`config.mk`:
```
export PLATFORM = asap7
export DESIGN_NAME = fpu_req_scheduler
export DESIGN_NICKNAME = d
export VERILOG_FILES = /design/src/rtl/fpu_pkg.sv /design/src/rtl/fpu_req_scheduler_rr_arbiter.sv /design/src/rtl/fpu_req_scheduler.sv
export SDC_FILE = /design/constraint.sdc
export NUM_CORES = 1
export LEC_CHECK = 0
export ABC_AREA = 1
export BUFFER_PORTS_ARGS = -buffer_cell BUFx2_ASAP7_75t_R
export CORE_MARGIN = 2
export CORE_UTILIZATION = 40
export CORNER = TC
export CTS_BUF_LIST = BUFx8_ASAP7_75t_R BUFx16f_ASAP7_75t_R
export CTS_CLUSTER_DIAMETER = 15
export DETAILED_ROUTE_END_ITERATION = 8
export HOLD_SLACK_MARGIN = 5.0
export PLACE_DENSITY = 0.76
export SYNTH_ARGS = -nofsm -noshare
export SYNTH_HDL_FRONTEND = slang
export SYNTH_SLANG_ARGS = --single-unit
```
`constraint.sdc`:
```
# times in ps, capacitances in fF
create_clock -name clock100KHz -period 362 [get_ports clock100KHz]
set_input_delay 36.2 -clock clock100KHz [delete_from_list [all_inputs] [get_ports clock100KHz]]
set_output_delay 36.2 -clock clock100KHz [all_outputs]
set_load 2 [all_outputs]
```
`src/rtl/fpu_pkg.sv`:
```
// Shared definitions for the fpu adder and its request scheduler: word layout,
// one-hot status encodings, scheduler state type and a status classifier.
package fpu_pkg;

    localparam int EXP_W  = 6;
    localparam int MANT_W = 25;
    localparam int WORD_W = 32;

    localparam logic [3:0] ST_EXACT     = 4'b0001;
    localparam logic [3:0] ST_INEXACT   = 4'b0010;
    localparam logic [3:0] ST_OVERFLOW  = 4'b0100;
    localparam logic [3:0] ST_UNDERFLOW = 4'b1000;

    typedef enum logic [1:0] {
        IDLE = 2'd0,
        WAIT = 2'd1,
        RESP = 2'd2
    } sched_state_t;

    // Only clean one-hot OVERFLOW or UNDERFLOW codes count as errors; any
    // other pattern (including corrupt multi-hot codes) is not counted.
    function automatic logic is_err_status(input logic [3:0] st);
        return (st == ST_OVERFLOW) || (st == ST_UNDERFLOW);
    endfunction

endpackage

```
`src/rtl/fpu_req_scheduler_rr_arbiter.sv`:
```
// Round-robin arbiter: searches the request vector starting one position past
// the last granted index and returns a one-hot grant plus its binary index.
module rr_arbiter #(
    parameter int N     = 2,
    parameter int PTR_W = (N > 1) ? $clog2(N) : 1
) (
    input  logic [N-1:0]     req_i,
    input  logic [PTR_W-1:0] last_i,
    output logic [N-1:0]     grant_o,
    output logic [PTR_W-1:0] idx_o,
    output logic             any_o
);

    int               cand;
    logic [PTR_W-1:0] cand_idx;

    // Walk offsets 1..N from the last grant; the first active request wins.
    always_comb begin
        grant_o  = '0;
        idx_o    = '0;
        any_o    = 1'b0;
        cand     = 0;
        cand_idx = '0;
        for (int k = 1; k <= N; k++) begin
            cand = int'(last_i) + k;
            if (cand >= N) begin
                cand = cand - N;
            end
            cand_idx = PTR_W'(cand);
            if (!any_o && req_i[cand_idx]) begin
                any_o           = 1'b1;
                grant_o[cand_idx] = 1'b1;
                idx_o           = cand_idx;
            end
        end
    end

endmodule

```
`src/rtl/fpu_req_scheduler.sv`:
```
// Shares one fixed-latency fpu adder between N_REQ requesters. One operation
// is in flight at a time: arbitrate, issue operands, wait FPU_LAT clocks,
// capture the result, then hold it on the originator's response port.
//
// Handshakes: a transfer happens on the rising edge where valid and ready are
// both high. req_ready is a combinational one-hot grant offered only in IDLE;
// rsp_valid is held with stable data/status until the matching rsp_ready.
module fpu_req_scheduler
    import fpu_pkg::*;
#(
    parameter int N_REQ   = 2,
    parameter int FPU_LAT = 2,
    parameter int ERR_W   = 8
) (
    input  logic                           clock100KHz,
    input  logic                           reset,
    input  logic [N_REQ-1:0]               req_valid,
    output logic [N_REQ-1:0]               req_ready,
    input  logic [N_REQ-1:0][WORD_W-1:0]   req_op_a,
    input  logic [N_REQ-1:0][WORD_W-1:0]   req_op_b,
    output logic [N_REQ-1:0]               rsp_valid,
    input  logic [N_REQ-1:0]               rsp_ready,
    output logic [WORD_W-1:0]              rsp_data,
    output logic [3:0]                     rsp_status,
    output logic [WORD_W-1:0]              fpu_op_a,
    output logic [WORD_W-1:0]              fpu_op_b,
    input  logic [WORD_W-1:0]              fpu_data_in,
    input  logic [3:0]                     fpu_status_in,
    output logic                           busy,
    output logic [ERR_W-1:0]               err_count,
    output sched_state_t                   state_dbg
);

    localparam int PTR_W = (N_REQ > 1) ? $clog2(N_REQ) : 1;
    localparam int LAT_W = (FPU_LAT > 1) ? $clog2(FPU_LAT) : 1;

    sched_state_t      state_q, state_d;
    logic [PTR_W-1:0]  tag_q, tag_d;
    logic [PTR_W-1:0]  last_q, last_d;
    logic [LAT_W-1:0]  lat_cnt_q, lat_cnt_d;
    logic [WORD_W-1:0] op_a_q, op_a_d;
    logic [WORD_W-1:0] op_b_q, op_b_d;
    logic [WORD_W-1:0] data_q, data_d;
    logic [3:0]        status_q, status_d;
    logic [ERR_W-1:0]  err_q, err_d;

    logic [N_REQ-1:0]  grant;
    logic [PTR_W-1:0]  grant_idx;
    logic              grant_any;

    rr_arbiter #(
        .N     (N_REQ),
        .PTR_W (PTR_W)
    ) u_arb (
        .req_i   (req_valid),
        .last_i  (last_q),
        .grant_o (grant),
        .idx_o   (grant_idx),
        .any_o   (grant_any)
    );

    // Next-state and output decode for the IDLE -> WAIT -> RESP sequence.
    always_comb begin
        state_d   = state_q;
        tag_d     = tag_q;
        last_d    = last_q;
        lat_cnt_d = lat_cnt_q;
        op_a_d    = op_a_q;
        op_b_d    = op_b_q;
        data_d    = data_q;
        status_d  = status_q;
        err_d     = err_q;
        req_ready = '0;
        rsp_valid = '0;

        case (state_q)
            IDLE: begin
                req_ready = grant;
                // A grant always lands on a valid request, so any grant is a handshake.
                if (grant_any) begin
                    op_a_d    = req_op_a[grant_idx];
                    op_b_d    = req_op_b[grant_idx];
                    tag_d     = grant_idx;
                    last_d    = grant_idx;
                    lat_cnt_d = LAT_W'(FPU_LAT - 1);
                    state_d   = WAIT;
                end
            end
            WAIT: begin
                if (lat_cnt_q == '0) begin
                    data_d   = fpu_data_in;
                    status_d = fpu_status_in;
                    if (is_err_status(fpu_status_in) && (err_q != {ERR_W{1'b1}})) begin
                        err_d = err_q + ERR_W'(1);
                    end
                    state_d = RESP;
                end else begin
                    lat_cnt_d = lat_cnt_q - LAT_W'(1);
                end
            end
            RESP: begin
                rsp_valid[tag_q] = 1'b1;
                if (rsp_ready[tag_q]) begin
                    state_d = IDLE;
                end
            end
            default: begin
                state_d = IDLE;
            end
        endcase
    end

    // State and datapath registers; pointer resets so requester 0 wins first.
    always_ff @(posedge clock100KHz or negedge reset) begin
        if (!reset) begin
            state_q   <= IDLE;
            tag_q     <= '0;
            last_q    <= PTR_W'(N_REQ - 1);
            lat_cnt_q <= '0;
            op_a_q    <= '0;
            op_b_q    <= '0;
            data_q    <= '0;
            status_q  <= '0;
            err_q     <= '0;
        end else begin
            state_q   <= state_d;
            tag_q     <= tag_d;
            last_q    <= last_d;
            lat_cnt_q <= lat_cnt_d;
            op_a_q    <= op_a_d;
            op_b_q    <= op_b_d;
            data_q    <= data_d;
            status_q  <= status_d;
            err_q     <= err_d;
        end
    end

    assign fpu_op_a   = op_a_q;
    assign fpu_op_b   = op_b_q;
    assign rsp_data   = data_q;
    assign rsp_status = status_q;
    assign err_count  = err_q;
    assign busy       = (state_q != IDLE);
    assign state_dbg  = state_q;

endmodule

```
Word-level counts from Yosys, hierarchy flattened
Cells that the tools add are included.
{"block": "word_totals", "mem_bits_rw": 0, "n_memories": 0, "out_inout_bits": 115, "in_bits": 170, "register_bits": 113, "latch_bits": 0, "word_cells": 82, "rom_bits": 0}
{"block": "classes", "n_div": 0, "bitwise_logic": 2, "shifts": 0, "n_mux": 33, "order_cmp": 9, "n_addsub": 6, "n_reduce_logical": 15, "mul": 0, "n_eq_ne": 8}
{"operator": "$mux W32", "count": 4}
{"operator": "$mux W1", "count": 17}
{"operator": "$mux W2", "count": 7}
{"operator": "$add A8 B1 Y8 const B", "count": 1}
{"operator": "$lt A1 B2 Y1 const B", "count": 4}
{"operator": "$ne A8 B8 Y1 const B", "count": 1}
{"operator": "$ne A2 B2 Y1 const B", "count": 3}
{"operator": "$pmux W2 S3", "count": 1}
{"operator": "$reduce_and A2 Y1", "count": 3}
{"operator": "$reduce_and A3 Y1", "count": 2}
{"operator": "$logic_and A1 B1 Y1", "count": 5}
{"operator": "$eq A4 B3 Y1 const B", "count": 1}
{"operator": "$eq A4 B4 Y1 const B", "count": 1}
{"operator": "$reduce_bool A2 Y1", "count": 2}
{"operator": "$add A1 B2 Y3 const B", "count": 1}
{"operator": "$demux W1 S1", "count": 3}
{"operator": "$ge A1 B1 Y1 const B", "count": 3}
{"operator": "$ge A3 B2 Y1 const B", "count": 1}
{"operator": "$sub A1 B1 Y1 const B", "count": 3}
{"operator": "$add A1 B1 Y2 const B", "count": 1}
{"operator": "$eq A2 B1 Y1 const B", "count": 1}
{"operator": "$eq A2 B2 Y1 const B", "count": 1}
{"operator": "$ge A2 B2 Y1 const B", "count": 1}
{"operator": "$logic_not A2 Y1", "count": 1}
{"operator": "5 further kinds", "count": 5}

Logic depth before layout (Yosys ltp)
Gate-level depths: netlist of the first run.
{"block": "logic_depth", "depth_word": 11, "depth_mapped": 7, "mapped_depth_nobuf": 6}

Cells and area by module
Synthesis of the first run repeated with hierarchy kept, for this count alone.
{"block": "hier_totals", "cells_unflattened": 661, "hier_area_um2": 87.538}
{"module": "fpu_req_scheduler", "cells_each": 654, "instances": 1, "area_per_inst_um2": 86.984, "seq_area_each_um2": 42.836}
{"module": "rr_arbiter", "cells_each": 7, "instances": 1, "area_per_inst_um2": 0.554, "seq_area_each_um2": 0.000}

Worst setup path before layout of the first run
OpenSTA, ideal clock, no wires.
{"block": "synth_timing", "path_type": "register to register", "from": "reg state_q[1], in the netlist state_dbg[1]", "to": "reg op_a_q[0], in the netlist fpu_op_a[0]", "synth_period_minus_slack_ps": 253.5, "path_stages_with_launch": 7, "arrival_ps": 225.1, "setup_ps": 28.4, "required_time_ps": 333.6, "path_buffers": 2, "slack_ps": 108.5, "cell_sequence": "DFFASRHQNx1 NAND2x2 AO21x2 INVx1 BUFx3 BUFx4f OAI22x1"}
{"block": "synth_between", "elab_chain_cells": 2}
{"item": "start: declaration", "line": "fpu_req_scheduler.sv:37", "rtl": "sched_state_t state_q, state_d;"}
{"item": "start signal: assignment", "line": "fpu_req_scheduler.sv:126", "rtl": "state_q <= state_d;"}
{"item": "$logic_not A2 Y1", "line": "fpu_req_scheduler.sv:76", "rtl": "case (state_q)"}
{"item": "$reduce_and A2 Y1 (no line)"}
{"item": "end signal: assignment", "line": "fpu_req_scheduler.sv:130", "rtl": "op_a_q <= op_a_d;"}
{"item": "end: declaration", "line": "fpu_req_scheduler.sv:41", "rtl": "logic [WORD_W-1:0] op_a_q, op_a_d;"}
No other way between the ends.
A chain may end at the register's enable or synchronous reset.

Final worst setup path of the first run
{"block": "layout_timing", "from": "reg state_q[1], in the netlist state_dbg[1]", "to": "reg op_b_q[7], in the netlist fpu_op_b[7]"}
{"block": "layout_between", "elab_chain_cells": 2}
{"item": "$logic_not A2 Y1", "line": "fpu_req_scheduler.sv:76"}
{"item": "$reduce_and A2 Y1 (no line)"}
{"item": "end signal: assignment", "line": "fpu_req_scheduler.sv:131", "rtl": "op_b_q <= op_b_d;"}
{"item": "end: declaration", "line": "fpu_req_scheduler.sv:42", "rtl": "logic [WORD_W-1:0] op_b_q, op_b_d;"}
No other way between the ends.

==> impl_results.md, run 1 <==
* Setup TNS at 0 ps
* Maximum clock rate at 3.13 GHz
* CORE AREA at 215 sq um
* Routed WL at between 2000 and 3000 um
* Number of routed nets with antenna violations at 0
* Hpwl dp at slightly below 2000 um
* WP data arrival at 375 ps
* Placed Cells at 1,140
* Worst min-delay path class: in -> reg
* I/O pins at 285
* Later-pin clock latency in the skew report at 77 ps
* Worst slew margin at 0.398
* ANT cells at 0
* CP endpoint kind: flop
* Compound-cell area share of the yosys netlist at 0.235
* Synth-to-Final Area Change at 61.4%
* Count of pins over their slew limit at 0
* Sink Count at 113
* Setup ws final at 42.3 ps
* Cell Area, Placed at 115 sq um
* H-tree levels at 4
* Adder-cell area share of the yosys netlist at 0
* Iter 0 DRT Violations at ~160
* Commonest non-fill, non-tap cell in the layout: BUFx2
* Most frequent cells in the layout: BUFx2 (553), INVx1 (184), DFFASRHQNx1 (113), TIEHIx1 (113), AO21x1 (104)
* CTS tree: built
* Crit path required time at approximately 420 ps
* CTS Buf Count at 17
* Worst vdd ir at 0.00629 V
* CTS root buffer: BUFx8
* Post-CTS Hold Buffers at roughly 240
* Rows at 54
* Syn avg cell area at 0.134 sq um
* Post-synthesis simple-gate area fraction at 0.137
* Period utilization at 0.883
* Finished Core Util at 0.658
* FF+latch count, synth at 113
* Final hold vios at 0
* Initial Util at 0.408
* Mapped Cells at 657
* Slowest cell on the critical path: DFFASRHQNx1
* Reg clk slew, reported paths at 12 ps
* Status: completed
* First-pass GRT wire length at 4270 um
* CP Class: reg -> reg
* Minimum clock period at 320 ps
* Netlist Area Pre-Place at ~88 sq um
* Clock Skews at 5.87 ps
* Die ar. at approximately 350 sq um
* R2R setup slack at 42 ps
* Final setup vio count at 0
* RSZ-0062 raised after global routing: false
* Final Instance Area at between 100 and 150 sq um
* Power density cells at 18,000 mW/mm^2
* Largest stage delay, worst path at 84 ps
* Worst-case clock buffer depth at 2
* DR vias at around 8,500
* MaxCap Viol Count at 0
* Pre-CTS setup slack at 92.9 ps
* Vias per std cell at a little under 6
* Ys Warns at 1
* Post_cts resized at 0
* Largest net degree at the start of global routing at 67
* Gr ovfl total at 0
* Die H at around 19 um
* Total Routing Usage GR at 0.0962
* Maximum fanout along the worst path at 66
* Register area share after synthesis at 0.488
* LEAKAGE at about 100 nW
* Least-Margin Pin Slew at 193 ps
* Main combinational cell family by area after synthesis: compound AO/OA/AOI/OAI gates
* Wirelength per Cell at 2.03 um
* Synth cell types at 27
* # DRC at 0
* CP Cell Sequence: NAND2x2 > AO21x2 > BUFx6f > AO21x1 > OAI22x1 > BUFx2
* RD Place Congestion at 0.565
* Drt first pass iters at 4
* Setup bufs post-CTS at 0
* Vias in the first global route at 8,170
* Port Buf Inserts at about 280
* Die W at 18.8 um
* Final Non-Filler Cells at 1,442
* Share of cells above drive strength 1 at 0.490
* Xor/xnor share of the synthesized area at 0.0128
* Startpoint types: flop
* # nets final at 1,491
-- power by group --
group          total [mW]  internal [mW]  switching, mW
Clock               0.524          0.327          0.197
Combinational        1.28          0.643          0.634
Sequential          0.745          0.621          0.124
-- per-layer routing --
| layer | vias up | GRT usage | routed length (um) |
|---|---|---|---|
| M1 | 3236 | - | - |
| M2 | 4320 | 0.177 | 857 |
| M3 | 688 | 0.199 | 1440 |
| M4 | 226 | 0.0450 | 354 |
| M5 | 0 | 0.0521 | 280 |
| M6 | 0 | 0 | 0 |
| M7 | - | 0 | 0 |
-- cell type report --
class | count | area (sq um)
tie cells | 113 | 4.94
clock buffers | 17 | 5.31
well taps | 108 | 3.15
fillers | 961 | 73.4
flip-flops and latches | 113 | 42.8
clock inverters | 15 | 1.17
multi-input cells | 322 | 33.7
repair buffers | 569 | 42.2
inverters | 185 | 8.15
-- worst max-delay path, delay by kind of cell, from the launching register on --
family | cells | cell delay (ps)
DFF | 1 | 84
buffers and inverters | 2 | 51
and+or+nand+nor | 1 | 17
AOI/OAI and AO/OA | 3 | 93
-- worst paths after layout --
check / endpoint / depth (start not counted) / from
worst max-delay path: fpu_op_b[7] / 6 / state_dbg[1]
worst min-delay path: lat_cnt_q / 4 / req_valid[1]
worst max register to register: fpu_op_b[7] / 6 / state_dbg[1]
worst min register to register: rsp_status[0] / 1 / rsp_status[0]
max in group asynchronous: rsp_data[4] / 5 / reset
min in group asynchronous: last_q / 5 / reset
-- metrics by stage --
step	power, mW	hold WS [ps]
6_report	2.55	5.78
3_3_place_gp	1.81	57.1
2_1_floorplan	1.51	9.53
3_5_place_dp	1.82	57.2
5_1_grt	2.63	5.35
4_1_cts	2.51	-18.3
-- Yosys cell counts (all sizes together) --
cell / instances / area, sq um
AND3: 2 / 0.175
AO32: 1 / 0.117
NOR3: 3 / 0.481
XNOR2: 2 / 0.321
OR2: 1 / 0.0875
NAND2: 8 / 0.875
OA21: 1 / 0.102
AOI21: 3 / 0.350
AND2: 35 / 3.06
NAND3: 3 / 0.612
BUF: 36 / 2.97
OAI22: 64 / 9.33
INV: 185 / 8.12
DFFASRHQN: 113 / 42.8
AO21: 105 / 9.20
OA211: 1 / 0.117
NOR2: 76 / 6.71
OAI21: 12 / 1.40
TIEHI: 1 / 0.0437
XOR2: 5 / 0.802
-- flip-flops by register name, indices dropped and copies added, names as in the netlist --
signal and flops:
err_count 8, fpu_op_a 32, fpu_op_b 32, last_q 1
lat_cnt_q 1, rsp_data 32, rsp_status 4, state_dbg 2
tag_q 1
-- cells by family (layout without fill, tap and decap cells) --
group | after synthesis | after routing
buf+inv | 221 | 786
compound gates | 187 | 187
simple gates | 128 | 128
flops | 113 | 113
xor+xnor | 7 | 7
other cells | 1 | 113
No activity file was read; power rests on OpenSTA's default activity.
==> inputs of run 2 (changes only) <==
--- a/config.mk
+++ b/config.mk
@@ -7,7 +7,6 @@
 export LEC_CHECK = 0
 export ABC_AREA = 1
 export BUFFER_PORTS_ARGS = -buffer_cell BUFx2_ASAP7_75t_R
-export CORE_MARGIN = 2
 export CORE_UTILIZATION = 40
 export CORNER = TC
 export CTS_BUF_LIST = BUFx8_ASAP7_75t_R BUFx16f_ASAP7_75t_R
==> impl_results.md, run 2 (synthesis gave the netlist of run 1 again) <==
* MaxCap Viol Count at 0 (unchanged)
* CP endpoint kind: flop (unchanged)
* Largest net degree at the start of global routing at 67 (unchanged)
* Cell Area, Placed at 115 sq um (about the same)
* Iter 0 DRT Violations at 149 (was 161)
* Worst setup path endpoint: fpu_op_b[15] (was fpu_op_b[7])
* Rows at 54 (unchanged)
* Worst reg2reg path depth at 6 (unchanged)
* Pre-CTS setup slack at 79.6 ps (was 92.9 ps)
* # DRC at 0 (unchanged)
* Wirelength per Cell at 1.79 um (was 2.03 um)
* Share of cells above drive strength 1 at 0.490 (about the same)
* Final Instance Area at 142 sq um (about the same)
* DR vias at 8,495 (was 8,470)
* Worst r2r dst: fpu_op_b[15] (was fpu_op_b[7])
* Setup ws final at 33.1 ps (was 42.3 ps)
* Worst min-delay path class: in -> reg (unchanged)
* Finished Core Util at 0.659 (was 0.658)
* Hpwl dp at 1690 um (was 1970 um)
* Least-Margin Pin Slew at 194 ps (was 193 ps)
* CP Class: reg -> reg (unchanged)
* Worst vdd ir at 0.00547 V (was 0.00629 V)
* Die H at 16.8 um (was 18.8 um)
* WP data arrival at 385 ps (was 375 ps)
* Maximum clock rate at 3.04 GHz (was 3.13 GHz)
* Filler Cells Inserted at 1,021 (was 961)
* Initial Util at 0.408 (unchanged)
* Commonest non-fill, non-tap cell in the layout: BUFx2 (unchanged)
* Worst slew margin at 0.395 (was 0.398)
* R2R setup slack at 33 ps (was 42 ps)
* Die W at 16.8 um (was 18.8 um)
* Drt first pass iters at 4 (unchanged)
* CTS root buffer: BUFx8 (unchanged)
* CTS tree: built (unchanged)
* First-pass GRT wire length at 3910 um (was 4270 um)
* Setup TNS at 0 ps (unchanged)
* Final setup vio count at 0 (unchanged)
* Final hold vios at 0 (unchanged)
* Minimum clock period at 329 ps (was 320 ps)
* Clock Skews at 6.78 ps (was 5.87 ps)
* Most frequent cells in the layout: BUFx2 (554), INVx1 (183), DFFASRHQNx1 (113), TIEHIx1 (113), AO21x1 (104) (was BUFx2 (553), INVx1 (184), DFFASRHQNx1 (113), TIEHIx1 (113), AO21x1 (104))
* Critical path depth at 6 (unchanged)
* CORE AREA at 215 sq um (unchanged)
* LEAKAGE at 100 nW (about the same)
* Slowest cell on the critical path: DFFASRHQNx1 (unchanged)
* CP bufs+invs at 2 (unchanged)
* Die ar. at 283 sq um (was 354 sq um)
* Sink Count at 113 (unchanged)
* Family with the most delay on the worst path: compound AO/OA/AOI/OAI gates (unchanged)
* Port Buf Inserts at 284 (unchanged)
* Vias per std cell at 5.89 (was 5.87)
* Vias in the first global route at 8,214 (was 8,170)
* Setup bufs post-CTS at 0 (unchanged)
* CTS Buf Count at 17 (unchanged)
* H-tree levels at 4 (unchanged)
* Reg clk slew, reported paths at 12 ps (about the same)
* Worst flop-to-flop path startpoint: state_dbg[1] (unchanged)
* Synth-to-Final Area Change at 61.4% (about the same)
* Crit path from: state_dbg[1] (unchanged)
* Status: completed (unchanged)
* Register area at 42.8 sq um (unchanged)
* Count of pins over their slew limit at 0 (unchanged)
* Largest stage delay, worst path at 83 ps (was 84 ps)
* Crit path required time at 418 ps (was 417 ps)
* Multi-input gate area at 33.7 sq um (unchanged)
* RSZ-0062 raised after global routing: false (unchanged)
* CP Cell Sequence: NAND2x2 > AO21x2 > BUFx6f > AO21x1 > OAI22x1 > BUFx2 (unchanged)
* Routed WL at 2590 um (was 2930 um)
* RD Place Congestion at 0.554 (was 0.565)
* Gr ovfl total at 0 (unchanged)
* Period utilization at 0.908 (was 0.883)
* Total Routing Usage GR at 0.108 (was 0.0962)
* I/O pins at 285 (unchanged)
* Total power at 2.54 mW (was 2.55 mW)
* Startpoint types: flop (unchanged)
* Number of routed nets with antenna violations at 0 (unchanged)
* Power density cells at 17,900 mW/mm^2 (was 18,000 mW/mm^2)
* ANT cells at 0 (unchanged)
* Hold_sp: fpu_status_in[0] (was req_valid[1])
* Maximum fanout along the worst path at 66 (unchanged)
* Later-pin clock latency in the skew report at 77 ps (about the same)
* # nets final at 1,491 (unchanged)
* Worst-case clock buffer depth at 2 (unchanged)
run 2: worst min path at each step:
stage	to	slack, ps	depth (start not counted)
after floorplan	last_q	10	0
after CTS	fpu_op_a[16]	-18	3
final	rsp_status[0]	8	4
after detailed placement	fpu_op_a[22]	57	1
after global placement	fpu_op_b[21]	57	1
after global routing	rsp_status[0]	6	4
run 2: per-stage QoR:
step,hold slack [ps],std cells
5_1_grt,5.80,1442
3_3_place_gp,57.1,1139
4_1_cts,-18.0,1406
6_report,8.39,1442
2_1_floorplan,9.53,769
3_5_place_dp,57.1,1139
run 2: what timing repair did:
action	4_1_cts	5_1_grt
gates resized for setup	0	0
hold endpoints to repair	149	16
hold buffers	235	36
run 2: per-layer routing:
layer | global-route usage | vias to the layer above | wire length [um]
M1 | - | 3236 | -
M2 | 0.206 | 4395 | 786
M3 | 0.230 | 649 | 1310
M4 | 0.0406 | 211 | 277
M5 | 0.0514 | 2 | 206
M6 | 0 | 2 | 0
M7 | 0 | - | 0
run 2: power breakdown:
part | internal [mW] | switching [mW] | total (mW)
combinational | 0.641 | 0.626 | 1.27
sequential | 0.621 | 0.121 | 0.742
clock | 0.336 | 0.194 | 0.530
run 2: layout make-up:
class / instances / share of cell area
Clock inverter: 14 / 0.00783
Sequential cell: 113 / 0.303
Multi-Input combinational cell: 322 / 0.238
Inverter: 185 / 0.0576
Timing Repair Buffer: 569 / 0.298
Tie cell: 113 / 0.0349
Clock buffer: 18 / 0.0387
Tap cell: 108 / 0.0222
run 2: tightest hold or removal path, stage by stage:
cell and delay (ps):
BUFx2 15, BUFx2 19, NOR2x1 15, AOI21x1 10
==> inputs of run 3 (changes only) <==
--- a/config.mk
+++ b/config.mk
@@ -7,13 +7,15 @@
 export LEC_CHECK = 0
 export ABC_AREA = 1
 export BUFFER_PORTS_ARGS = -buffer_cell BUFx2_ASAP7_75t_R
+export CELL_PAD_IN_SITES_DETAIL_PLACEMENT = 0
+export CELL_PAD_IN_SITES_GLOBAL_PLACEMENT = 1
 export CORE_UTILIZATION = 40
 export CORNER = TC
 export CTS_BUF_LIST = BUFx8_ASAP7_75t_R BUFx16f_ASAP7_75t_R
 export CTS_CLUSTER_DIAMETER = 15
 export DETAILED_ROUTE_END_ITERATION = 8
 export HOLD_SLACK_MARGIN = 5.0
-export PLACE_DENSITY = 0.76
+export PLACE_DENSITY = 0.93
 export SYNTH_ARGS = -nofsm -noshare
 export SYNTH_HDL_FRONTEND = slang
 export SYNTH_SLANG_ARGS = --single-unit
==> impl_results.md, run 3 (synthesis gave the netlist of run 1 again) <==
* Vias per std cell at 5.81 (was 5.89)
* Placed Cells at 1,134 (was 1,139)
* Post_cts resized at 0 (unchanged)
* Wirelength per Cell at 1.74 um (was 1.79 um)
* RSZ-0062 raised after global routing: false (unchanged)
* Final Non-Filler Cells at 1,437 (was 1,442)
* MaxCap Viol Count at 0 (unchanged)
* Status: completed (unchanged)
* Commonest non-fill, non-tap cell in the layout: BUFx2 (unchanged)
* Minimum clock period at 315 ps (was 329 ps)
* Switching share of power at 0.368 (was 0.371)
* Worst reg2reg path depth at 6 (unchanged)
* CP endpoint kind: flop (unchanged)
* Iter 0 DRT Violations at 197 (was 149)
* Most frequent cells in the layout: BUFx2 (554), INVx1 (182), DFFASRHQNx1 (113), TIEHIx1 (113), AO21x1 (104) (was BUFx2 (554), INVx1 (183), DFFASRHQNx1 (113), TIEHIx1 (113), AO21x1 (104))
* Routed WL at 2510 um (was 2590 um)
* Period utilization at 0.871 (was 0.908)
* Die ar. at 283 sq um (unchanged)
* Final hold vios at 0 (unchanged)
* # nets final at 1,486 (was 1,491)
* Die W at 16.8 um (unchanged)
* Worst r2r dst: fpu_op_a[1] (was fpu_op_b[15])
* Worst vdd ir at 0.00542 V (was 0.00547 V)
* Total Routing Usage GR at 0.108 (about the same)
* Drt first pass iters at 4 (unchanged)
* DR vias at 8,345 (was 8,495)
* R2R setup slack at 47 ps (was 33 ps)
* Finished Core Util at 0.657 (was 0.659)
* Hold_ws at 8.20 ps (was 8.39 ps)
* Hold depth at 4 (unchanged)
* Count of pins over their slew limit at 0 (unchanged)
* Die H at 16.8 um (unchanged)
* WP data arrival at 371 ps (was 385 ps)
* Seq pwr share at 0.291 (was 0.292)
* Crit path required time at 418 ps (about the same)
* Worst slew margin at 0.362 (was 0.395)
* Startpoint types: flop (unchanged)
* Maximum fanout along the worst path at 66 (unchanged)
* I/O pins at 285 (unchanged)
* Worst flop-to-flop path startpoint: state_dbg[1] (unchanged)
* Worst-case clock buffer depth at 2 (unchanged)
* Rows at 54 (unchanged)
* CTS tree: built (unchanged)
* Share of cells above drive strength 1 at 0.489 (was 0.490)
* CTS Buf Count at 17 (unchanged)
* Slowest cell on the critical path: DFFASRHQNx1 (unchanged)
* Power density cells at 18,000 mW/mm^2 (was 17,900 mW/mm^2)
* Family with the most delay on the worst path: compound AO/OA/AOI/OAI gates (unchanged)
* Sink Count at 113 (unchanged)
* Comb pwr share at 0.493 (was 0.499)
* Largest net degree at the start of global routing at 93 (was 67)
* Reg clk slew, reported paths at 12 ps (about the same)
* CORE AREA at 215 sq um (unchanged)
* Filler Cells Inserted at 1,069 (was 1,021)
* Crit path from: state_dbg[1] (unchanged)
* Hpwl dp at 1670 um (was 1690 um)
* Vias in the first global route at 8,134 (was 8,214)
* CP Cell Sequence: NAND2x2 > AO21x2 > BUFx6f > AO21x1 > OAI22x1 > BUFx2 (unchanged)
* LEAKAGE at 100 nW (about the same)
* Gr ovfl total at 0 (unchanged)
* Hold_sp: rsp_ready[1] (was fpu_status_in[0])
* RD Place Congestion at 0.551 (was 0.554)
* Final setup vio count at 0 (unchanged)
* # DRC at 0 (unchanged)
* Hold Path Sink: state_dbg[1] (was rsp_status[0])
* Least-Margin Pin Slew at 204 ps (was 194 ps)
* Internal Power at 1.61 mW (was 1.60 mW)
* Register area at 42.8 sq um (unchanged)
* CP bufs+invs at 2 (unchanged)
* Clock Skews at 6.68 ps (was 6.78 ps)
* First-pass GRT wire length at 3950 um (was 3910 um)
* Synth-to-Final Area Change at 61.1% (was 61.4%)
* P_sw at 935 uW (was 941 uW)
* Total power at 2.55 mW (was 2.54 mW)
* Later-pin clock latency in the skew report at 77 ps (about the same)
* Multi-input gate area at 33.7 sq um (unchanged)
* Number of routed nets with antenna violations at 0 (unchanged)
* Largest stage delay, worst path at 83 ps (about the same)
* Maximum clock rate at 3.17 GHz (was 3.04 GHz)
* CP Class: reg -> reg (unchanged)
* Initial Util at 0.408 (unchanged)
* Port Buf Inserts at 284 (unchanged)
* ANT cells at 0 (unchanged)
* Worst min-delay path class: in -> reg (unchanged)
* Setup TNS at 0 ps (unchanged)
* H-tree levels at 4 (unchanged)
* CTS root buffer: BUFx8 (unchanged)
* Clock share of power at 0.216 (was 0.209)
## run 3: cell types whose count changed in the layout (fill, tap and decap cells not counted)
cell    change
BUFx10      +1
BUFx3       -2
BUFx6f      -4
BUFx8       +2
INVx1       -1
INVx2       -1
## run 3: routing by layer
| layer | up-vias | routed length [um] | global-route usage |
|---|---|---|---|
| M1 | 3226 | - | - |
| M2 | 4310 | 784 | 0.216 |
| M3 | 578 | 1220 | 0.216 |
| M4 | 225 | 260 | 0.0389 |
| M5 | 4 | 238 | 0.0604 |
| M6 | 2 | 0 | 0 |
| M7 | - | 0 | 0 |
## run 3: power by group through the flow
stage          Combinational (mW)  Clock (mW)  Sequential [mW]
3_3_place_gp                 1.05           0            0.742
3_5_place_dp                 1.06           0            0.744
5_1_grt                      1.31       0.567            0.750
2_1_floorplan               0.780           0            0.726
6_report                     1.26       0.549            0.741
4_1_cts                      1.22       0.552            0.740
## run 3: through the flow
stage | worst slack (ps) | area [sq um]
floorplan | 108 | 92.6
global placement | 84.0 | 115
detailed placement | 73.8 | 115
CTS | 60.2 | 139
global route | 39.9 | 141
finish | 46.8 | 141
## run 3: layout make-up
type                            count  area share
Sequential cell                   113       0.303
Inverter                          185      0.0577
Timing Repair Buffer              564       0.295
Tie cell                          113      0.0350
Clock inverter                     12     0.00712
Clock buffer                       20      0.0413
Tap cell                          108      0.0223
Multi-Input combinational cell    322       0.239
## run 3: repair_timing
action                    4_1_cts  5_1_grt
hold endpoints to repair      120       15
hold buffers                  236       35
setup buffers                   0        0
## run 3: worst min-delay path, stage by stage
cell and delay, ps:
BUFx2 14, NAND2x1 8, AO32x1 22, BUFx2 18
## run 3: how the worst max path moves through the flow
stage | end | slack (ps) | cells past startpoint
floorplan | fpu_op_a[0] | 108 | 6
global placement | rsp_data[3] | 84 | 5
detailed placement | rsp_data[26] | 74 | 5
CTS | req_ready[0] | 60 | 4
global route | fpu_op_b[13] | 40 | 6
finish | fpu_op_a[1] | 47 | 6
